## config.mk

```make
export PLATFORM = ihp-sg13g2
export DESIGN_NAME = serial_nibble_adder
export DESIGN_NICKNAME = d
export VERILOG_FILES = /design/src/rtl/serial_nibble_adder_pkg.sv /design/src/rtl/ripple_carry_adder.sv /design/src/rtl/serial_nibble_adder.sv
export SDC_FILE = /design/constraint.sdc
export NUM_CORES = 1
export LEC_CHECK = 0
export BUFFER_PORTS_ARGS = -buffer_cell sg13g2_buf_2
export CAP_MARGIN = 20
export CORE_MARGIN = 20
export CORE_UTILIZATION = 50
export CTS_CLUSTER_SIZE = 6
export DETAILED_ROUTE_END_ITERATION = 10
export GPL_TIMING_DRIVEN = 0
export PLACE_DENSITY_LB_ADDON = 0.05
export SKIP_LAST_GASP = 1
export SYNTH_ARGS = -nofsm -noshare
export SYNTH_HDL_FRONTEND = slang
export SYNTH_HIERARCHICAL = 1
export SYNTH_SLANG_ARGS = --single-unit
```

## constraint.sdc

```tcl
create_clock -name clk -period 1.6 [get_ports clk]
set_input_delay 0.16 -clock clk [delete_from_list [all_inputs] [get_ports clk]]
set_output_delay 0.16 -clock clk [all_outputs]
set_load 0.005 [all_outputs]
```

## src/rtl/serial_nibble_adder_pkg.sv

```systemverilog
// Shared types and constants for the serial nibble adder.
// Nibble width and FSM state encodings.
package serial_nibble_adder_pkg;

  localparam int NIBBLE_W = 4;

  typedef enum logic [1:0] {
    ST_IDLE = 2'd0,
    ST_ADD  = 2'd1,
    ST_DONE = 2'd2
  } state_e;

endpackage

```

## src/rtl/ripple_carry_adder.sv

```systemverilog
// 4-bit ripple carry adder built from a chain of full adders.
// Purely combinational.
module ripple_carry_adder (
  input  logic [3:0] a,
  input  logic [3:0] b,
  input  logic       ci,
  output logic [3:0] s,
  output logic       co
);

  logic [4:0] c;

  assign c[0] = ci;

  for (genvar i = 0; i < 4; i++) begin : g_fa
    assign s[i]   = a[i] ^ b[i] ^ c[i];
    assign c[i+1] = (a[i] & b[i]) | (c[i] & (a[i] ^ b[i]));
  end

  assign co = c[4];

endmodule

```

## src/rtl/serial_nibble_adder.sv

```systemverilog
// Wide adder that feeds one nibble per cycle, LSB first,
// through a single 4-bit ripple adder with a registered carry.
module serial_nibble_adder
  import serial_nibble_adder_pkg::*;
#(
  parameter int WIDTH = 16
) (
  input  logic             clk,
  input  logic             rst,
  input  logic             in_valid,
  output logic             in_ready,
  input  logic [WIDTH-1:0] a,
  input  logic [WIDTH-1:0] b,
  input  logic             cin,
  output logic             out_valid,
  input  logic             out_ready,
  output logic [WIDTH-1:0] sum,
  output logic             cout,
  output logic             busy
);

  localparam int NIB = WIDTH / NIBBLE_W;
  localparam int IW  = (NIB > 1) ? $clog2(NIB) : 1;

  state_e                state_q, state_d;
  logic [IW-1:0]         idx_q, idx_d;
  logic                  carry_q, carry_d;
  logic [WIDTH-1:0]      a_q, a_d;
  logic [WIDTH-1:0]      b_q, b_d;
  logic [WIDTH-1:0]      sum_q, sum_d;
  logic                  cout_q, cout_d;

  logic [NIBBLE_W-1:0]   a_nib, b_nib, s_nib;
  logic                  co;
  logic                  last;

  // Select the operand nibbles addressed by the index counter.
  always_comb begin
    a_nib = '0;
    b_nib = '0;
    for (int i = 0; i < NIB; i++) begin
      if (idx_q == IW'(i)) begin
        a_nib = a_q[i*NIBBLE_W +: NIBBLE_W];
        b_nib = b_q[i*NIBBLE_W +: NIBBLE_W];
      end
    end
  end

  ripple_carry_adder u_rca (
    .a  (a_nib),
    .b  (b_nib),
    .ci (carry_q),
    .s  (s_nib),
    .co (co)
  );

  assign last = (idx_q == IW'(NIB - 1));

  // Next-state, operand capture and nibble accumulation.
  always_comb begin
    state_d = state_q;
    idx_d   = idx_q;
    carry_d = carry_q;
    a_d     = a_q;
    b_d     = b_q;
    sum_d   = sum_q;
    cout_d  = cout_q;
    unique case (state_q)
      ST_IDLE: begin
        if (in_valid) begin
          a_d     = a;
          b_d     = b;
          carry_d = cin;
          idx_d   = '0;
          state_d = ST_ADD;
        end
      end
      ST_ADD: begin
        for (int i = 0; i < NIB; i++) begin
          if (idx_q == IW'(i)) begin
            sum_d[i*NIBBLE_W +: NIBBLE_W] = s_nib;
          end
        end
        carry_d = co;
        if (last) begin
          cout_d  = co;
          idx_d   = '0;
          state_d = ST_DONE;
        end else begin
          idx_d = idx_q + IW'(1);
        end
      end
      ST_DONE: begin
        if (out_ready) begin
          state_d = ST_IDLE;
        end
      end
      default: state_d = ST_IDLE;
    endcase
  end

  // State and datapath registers; reset drops any in-flight add.
  always_ff @(posedge clk) begin
    if (rst) begin
      state_q <= ST_IDLE;
      idx_q   <= '0;
      carry_q <= 1'b0;
      a_q     <= '0;
      b_q     <= '0;
      sum_q   <= '0;
      cout_q  <= 1'b0;
    end else begin
      state_q <= state_d;
      idx_q   <= idx_d;
      carry_q <= carry_d;
      a_q     <= a_d;
      b_q     <= b_d;
      sum_q   <= sum_d;
      cout_q  <= cout_d;
    end
  end

  assign in_ready  = (state_q == ST_IDLE);
  assign out_valid = (state_q == ST_DONE);
  assign busy      = (state_q == ST_ADD) || (state_q == ST_DONE);
  assign sum       = sum_q;
  assign cout      = cout_q;

endmodule

```

==> metrics.txt, run 1 <==
CTS Buf Count=9; Hold Violations, Final=0; ys flop type=dfrbpq_1; final slew viol count=0; tap cell count=0; RD Place Congestion=0.509; PortBufs=54; DR vias=2329; RSZ-0062 raised after global routing=yes; critical path class=reg2reg; area share of the largest cell type after synthesis=51.5%; Syn Area/Cell=18.6 um^2; cts hold-fix bufs=0; drt pass-1 iters=4; VDD IR-drop max=3170 uV; DR vias/cell=5.44; Worst Setup EP=sum[11]; clock period minus worst slack=1550 ps; Tcrit/Tclk final=97.1%; max_cap viols=0; Total Routing Usage GR=6.70%; final cell count without fillers=428; DIE WIDTH=141 um; post-route cell area=6470 um^2; total die area=20000 um^2; Synth warnings=4; die height=141 um; Final nets=465; fmax=644 MHz; placed cell count=405; first-pass GRT wire length=14900 um; Crit. End Element=flop; cells after synthesis=276; global routing's busiest layer=Metal2; crit path launch=idx_q[0]; num rows=26; Synth top cells by count=54 x dfrbpq_1, 40 x o21ai_1, 36 x a21oi_1; clock skew=5.26 ps; grt total ovfl=0; CTS Sinks=54; DRT iter0 DRCs=111; Metal3 Use GR=9.95%; Fillers=527; share of cells above drive strength 1=20.3%; Reg-to-Reg End=sum[11]; part of the Yosys area used for sequential elements=51.5%; largest net degree at the start of global routing=9; worst-path fanout max=7; clock tree buffer depth=2; Pleak=243 nW; Area after DPL=6170 um^2; Worst-path clk slew=50 ps; # IOs=57; drt total wl=9760 um; number of diodes=0; #FFs+latches synth=54; number of cells on the worst reg-to-reg path=12; CP required=1710 ps; vias in the first global route=2395; Synth cell types=29; DP HPWL=7700 um; post-route ant nets=0; slew of the pin with the lowest slew margin=234 ps; worst reg2reg startpoint=idx_q[0]; routed length per instance=22.8 um; Max-slew headroom=90.7%; PD cells=420 nW/um^2; H-tree depth=3; Setup crit start kind=flop; area of the multi-input gates=2200 um^2; GR Util Metal4=0%; max-fanout violation count=0; outcome=finished, final reports clean; Layout area overhead=26.0%; Worst Hold Class=in2reg; flop2flop setup slack=50 ps; setup TNS=0 ps; CTS tree=done; Finish-stage setup viols=0; FF+latch area=2650 um^2; Metal2 Use GR=17.8%; Power Total=2.72 mW; Syn Std Cell Area=5140 um^2; worst path arrival time=1660 ps; area of the core=9910 um^2; Root Buffer=buf_4; Starting Density=51.8%; antenna violations before repair=0; area leader, netlist=dfrbpq_1; cells taking the most area after synthesis=dfrbpq_1 52%, o21ai_1 7.1%, a21oi_1 6.4%; drc violations=0; clock latency on the worst-skew pair=230 ps; most frequent cell after synthesis=dfrbpq_1
sequential cells by signal, summed over array words and instances, names as in the netlist:
name / flops
a_q: 16
b_q: 16
carry_q: 1
cout: 1
idx_q: 2
state_q: 2
sum: 16
final cells by class:
type | instances | share of cell area [%]
tie | 54 | 6.06
clock buffer | 9 | 2.02
timing repair buffer | 89 | 12.3
buffer | 24 | 4.09
multi-input combinational | 192 | 34.0
clock inverter | 2 | 0.168
sequential | 54 | 40.9
inverter | 4 | 0.421
power by group:
part / internal, mW / total [mW] / switching (mW)
clock: 0.211 / 0.487 / 0.275
sequential: 1.89 / 1.92 / 0.0232
combinational: 0.162 / 0.316 / 0.154
how the worst min path moves through the flow:
stage / end / from / cells past startpoint / slack (ps)
after floorplan: a_q[0] / a[0] / 2 / 270
after global placement: b_q[3] / b_q[3] / 2 / 290
after detailed placement: b_q[3] / b_q[3] / 2 / 300
after CTS: b_q[5] / b[5] / 3 / 90
after global routing: b_q[5] / b[5] / 3 / 80
final: b_q[5] / b[5] / 3 / 100
worst max-delay path: stages, from the launching register on:
cell	delay [ps]
dfrbpq_2	210
buf_16	80
buf_16	70
mux4_1	230
buf_1	100
nor2_2	40
a21oi_2	100
buf_4	130
nand2_1	60
nand2_2	50
xnor2_1	80
nor2b_2	170
mux2_1	120
cells in the final DEF, fill, tap and decap left out, types with 5 or more instances in the layout:
| cell | n |
|---|---|
| nand2_1 | 5 |
| buf_4 | 15 |
| dfrbpq_1 | 52 |
| nor2b_1 | 21 |
| mux2_1 | 17 |
| nand3_1 | 34 |
| buf_2 | 59 |
| mux4_1 | 8 |
| xnor2_1 | 7 |
| a21oi_1 | 36 |
| tiehi | 54 |
| buf_1 | 45 |
| inv_1 | 5 |
| o21ai_1 | 40 |
repair_timing:
item,4_1_cts,5_1_grt
resized for setup,7,6
endpoints found under the setup margin,17,13
hold endpoints to repair,0,0
setup buffers,2,11
pin swaps,1,5
layer usage:
metal	routed length, um	share of wire [%]
Metal2	5420	56
Metal3	3960	41
Metal4	357	3.7
Metal5	24	0.25
kinds of logic after synthesis:
logic type,Yosys count,share of synthesized area (%)
AO/OA/AOI/OAI,80,14.4
XOR/XNOR,9,2.54
buffers and inverters,29,5.83
flip-flops,54,51.5
multiplexers,25,11.9
other,1,0.141
AND/OR/NAND/NOR,78,13.6
per-stage QoR:
step                      hold WS, ps  worst slack, ps  utilization, %
after floorplan                   269              110               -
after global placement            294             -165            60.7
after detailed placement          299             -421            62.3
after CTS                        87.9             26.8            64.1
after global routing             77.1            -60.4            65.3
final                             101             46.8            65.3
No activity file was read; power rests on OpenSTA's default activity.
==> inputs of run 2 (changes only) <==
PLACE_DENSITY = 0.77   (was not set)
PLACE_DENSITY_LB_ADDON = not set   (was 0.05)
==> metrics.txt, run 2 (same netlist as run 1, synthesis figures left out) <==
outcome=finished, final reports clean; Power Total=2.73 mW; Starting Density=51.8%; Total Routing Usage GR=6.97%; grt total ovfl=0; Pleak=250 nW; Hold Violations, Final=0; Tcrit/Tclk final=97.2%; slew of the pin with the lowest slew margin=229 ps; Layout area overhead=25.0%; WL Metal2=5780 um; Final nets=461; Crit. End Element=flop; PortBufs=54; max_cap viols=0; post-layout util=64.8%; crit-path max cell delay=260 ps; final slew viol count=0; GR Util Metal4=0%; post-route ant nets=0; first-pass GRT wire length=15400 um; critical path class=reg2reg; share of cells above drive strength 1=19.3%; crit path cell chain=buf_16, mux4_1, o21ai_1, buf_1, and2_1, xnor2_1, nor2b_1, mux2_1; Setup crit start kind=flop; DR WL Metal3=4210 um; Critical Path Slowest Stage Cell=mux4_1; Metal3 Use GR=10.1%; fmax=643 MHz; DP HPWL=8060 um; num rows=26; Worst Hold Margin=95.2 ps; clock skew=5.29 ps; drt pass-1 iters=4; CP required=1710 ps; PD cells=425 nW/um^2; pre-CTS setup slack=-364 ps; clock period minus worst slack=1550 ps; global routing's busiest layer=Metal2; most frequent cells in the layout=58 x buf_2, 54 x tiehi, 52 x dfrbpq_1; area of the core=9910 um^2; RD Place Congestion=0.529; Worst-path clk slew=50 ps; worst-path fanout max=4; drc violations=0; post-route cell area=6420 um^2; post-route setup slack=45.3 ps; number of diodes=0; Worst Hold Class=in2reg; largest net degree at the start of global routing=11; WL Metal4=225 um; CTS Buf Count=9; cts hold-fix bufs=0; routed length per instance=24.1 um; RSZ-0062 raised after global routing=yes; Area after DPL=6160 um^2; # IOs=57; tap cell count=0; DR vias/cell=5.63; clock latency on the worst-skew pair=230 ps; Root Buffer=buf_4; VDD IR-drop max=4580 uV; antenna violations before repair=0; H-tree depth=3; clock tree buffer depth=2; die height=141 um; Finish-stage setup viols=0; DRT iter0 DRCs=151; drt total wl=10200 um; total die area=20000 um^2; max-fanout violation count=0; most common cell after layout, fill and taps aside=buf_2; CTS tree=done; worst path arrival time=1670 ps; DIE WIDTH=141 um; Max-slew headroom=90.9%; CTS Sinks=54; Metal2 Use GR=18.9%; DR vias=2386; vias in the first global route=2440
-- run 2: metal layers --
metal | vias up | share of wire (%)
Metal1 | 1273 | -
Metal2 | 1065 | 56
Metal3 | 46 | 41
Metal4 | 2 | 2.2
Metal5 | - | 0.17
-- run 2: final timing paths --
check / to / startpoint / cells past startpoint / slack [ps]
max: sum[13] / idx_q[0] / 8 / 50
min: a_q[0] / a[0] / 3 / 100
max reg2reg: sum[13] / idx_q[0] / 8 / 50
min reg2reg: a_q[14] / a_q[14] / 2 / 320
-- run 2: layout make-up --
cell class              count  area, um^2
tie cells                  54         392
clock buffers               9         131
fillers                   513        3480
inverters                   4        27.2
clock inverters             2        10.9
flip-flops and latches     54        2650
plain buffers              24         265
repair buffers             85         760
multi-input cells         192        2190
-- run 2: what timing repair did --
action	CTS	global route
endpoints found under the setup margin	14	6
gates resized for setup	7	2
gates cloned	0	0
setup buffers	0	9
pin swaps	1	5
-- run 2: critical path: cells and delay by family (launching register included) --
kind	cells	cell delay, ps
mux	2	420
simple gates	2	330
flops	1	210
buf+inv	2	190
compound gates	1	170
xor+xnor	1	100
-- run 2: metrics by stage --
step	instances	TNS, ps
after global placement	383	-671
after global routing	424	-341
after CTS	413	0
after floorplan	329	0
after detailed placement	403	-3520
final	424	0
-- run 2: where the power goes --
| part | internal (mW) | switching [mW] | total [mW] |
|---|---|---|---|
| sequential | 1.89 | 0.0228 | 1.92 |
| clock | 0.211 | 0.286 | 0.497 |
| combinational | 0.158 | 0.159 | 0.317 |
==> inputs of run 3 (changes only) <==
CORE_UTILIZATION = 30   (was 50)
PLACE_DENSITY = not set   (was 0.77)
clock period = 1.9 ns   (was 1.6 ns; I/O delays follow)
==> metrics.txt, run 3 (same netlist as run 1, synthesis figures left out) <==
outcome=finished, final reports clean; number of diodes=0; Setup crit start kind=flop; Hold Violations, Final=0; PortBufs=54; worst reg2reg startpoint=idx_q[0]; post-route setup slack=121 ps; final slew viol count=0; CTS tree=done; Starting Density=31.5%; WL Metal4=80 um; clock tree buffer depth=2; tap cell count=0; drt total wl=10300 um; Worst Hold Class=in2reg; worst-path fanout max=8; DR vias=2315; CP required=2020 ps; num rows=33; PD cells=362 nW/um^2; most common cell after layout, fill and taps aside=buf_2; CTS Sinks=54; area of the core=16300 um^2; RSZ-0062 raised after global routing=no; Finish-stage setup viols=0; flop2flop setup slack=120 ps; most frequent cells in the layout=60 x buf_2, 54 x dfrbpq_1, 54 x tiehi; fmax=562 MHz; total die area=29200 um^2; clock latency on the worst-skew pair=240 ps; Root Buffer=buf_4; Layout area overhead=23.0%; post-route cell area=6320 um^2; largest net degree at the start of global routing=9; grt total ovfl=0; max-fanout violation count=0; DR vias/cell=5.56; H-tree depth=3; clock skew=4.38 ps; CTS Buf Count=9; drt pass-1 iters=4; cts hold-fix bufs=0; vias in the first global route=2556; share of cells above drive strength 1=19.2%; WL Metal2=5590 um; critical path class=reg2reg; slew of the pin with the lowest slew margin=225 ps; DIE WIDTH=171 um; RD Place Congestion=0.501; Reg-to-Reg End=sum[11]; worst path arrival time=1900 ps; DRT iter0 DRCs=114; Pleak=644 nW; routed length per instance=24.8 um; Max-slew headroom=91.0%; drc violations=0; max_cap viols=0; post-route ant nets=0; post-layout util=38.8%; Total Routing Usage GR=4.88%; DR WL Metal3=4640 um; # IOs=57; worst hold start=a[2]; first-pass GRT wire length=16000 um; pre-CTS setup slack=-74.8 ps; Worst Setup EP=sum[11]; clock period minus worst slack=1780 ps; Worst-path clk slew=50 ps; crit path launch=idx_q[0]; number of cells on the worst reg-to-reg path=10; die height=171 um; Final nets=453; Tcrit/Tclk final=93.6%; Crit. End Element=flop; post-CTS setup repair buffer count=0; antenna violations before repair=0; VDD IR-drop max=2340 uV; Area after DPL=6170 um^2; DP HPWL=8460 um
-- run 3: cell count changes in the layout (fill, tap and decap cells not counted) --
cell / before / now
buf_16: 2 / 1
buf_1: 43 / 35
buf_2: 58 / 60
dfrbpq_2: 2 / 0
buf_4: 14 / 13
dfrbpq_1: 52 / 54
-- run 3: how the worst min path moves through the flow --
stage / to / slack [ps] / cells after the start
after detailed placement: b_q[3] / 300 / 2
after global routing: b_q[5] / 100 / 3
after global placement: b_q[3] / 290 / 2
final: a_q[2] / 120 / 3
after CTS: a_q[15] / 100 / 3
after floorplan: a_q[4] / 280 / 2
-- run 3: layout make-up --
class                           instances  area (um^2)
Buffer                                 25          272
Clock buffer                            9          131
Clock inverter                          2         10.9
Fill cell                            1050         9970
Inverter                                4         27.2
Multi-Input combinational cell        192         2190
Sequential cell                        54         2650
Tie cell                               54          392
Timing Repair Buffer                   76          653
-- run 3: per-layer routing --
layer / vias up / global-route usage (%) / share of wire, %
Metal1: 1250 / - / -
Metal2: 1035 / 12.0 / 54
Metal3: 30 / 7.98 / 45
Metal4: 0 / 0 / 0.78
Metal5: - / 0 / 0
-- run 3: through the flow --
stage,power (mW),hold WS [ps],instances,setup TNS (ps)
after floorplan,1.80,285,329,0
after global placement,1.87,293,383,0
after detailed placement,1.89,299,405,-276
after CTS,2.30,105,416,0
after global routing,2.37,99.5,416,0
final,2.29,120,416,0
-- run 3: repair_timing --
| action | CTS | global route |
|---|---|---|
| pin swaps | 0 | 0 |
| endpoints found under the setup margin | 4 | 4 |
| gates resized for setup | 1 | 2 |
-- run 3: worst max-delay path, cell delays in order, from the launching register on --
cell and delay [ps]:
dfrbpq_1 230, buf_16 100, buf_2 190, mux4_1 340, a22oi_1 130, a21oi_2 120, o21ai_1 110, nand2_1 80
xnor2_1 70, nor2b_2 160, mux2_1 130
-- run 3: where the power goes --
group	switching (mW)	internal [mW]
combinational	0.129	0.126
sequential	0.0198	1.59
clock	0.244	0.178
total	0.393	1.90
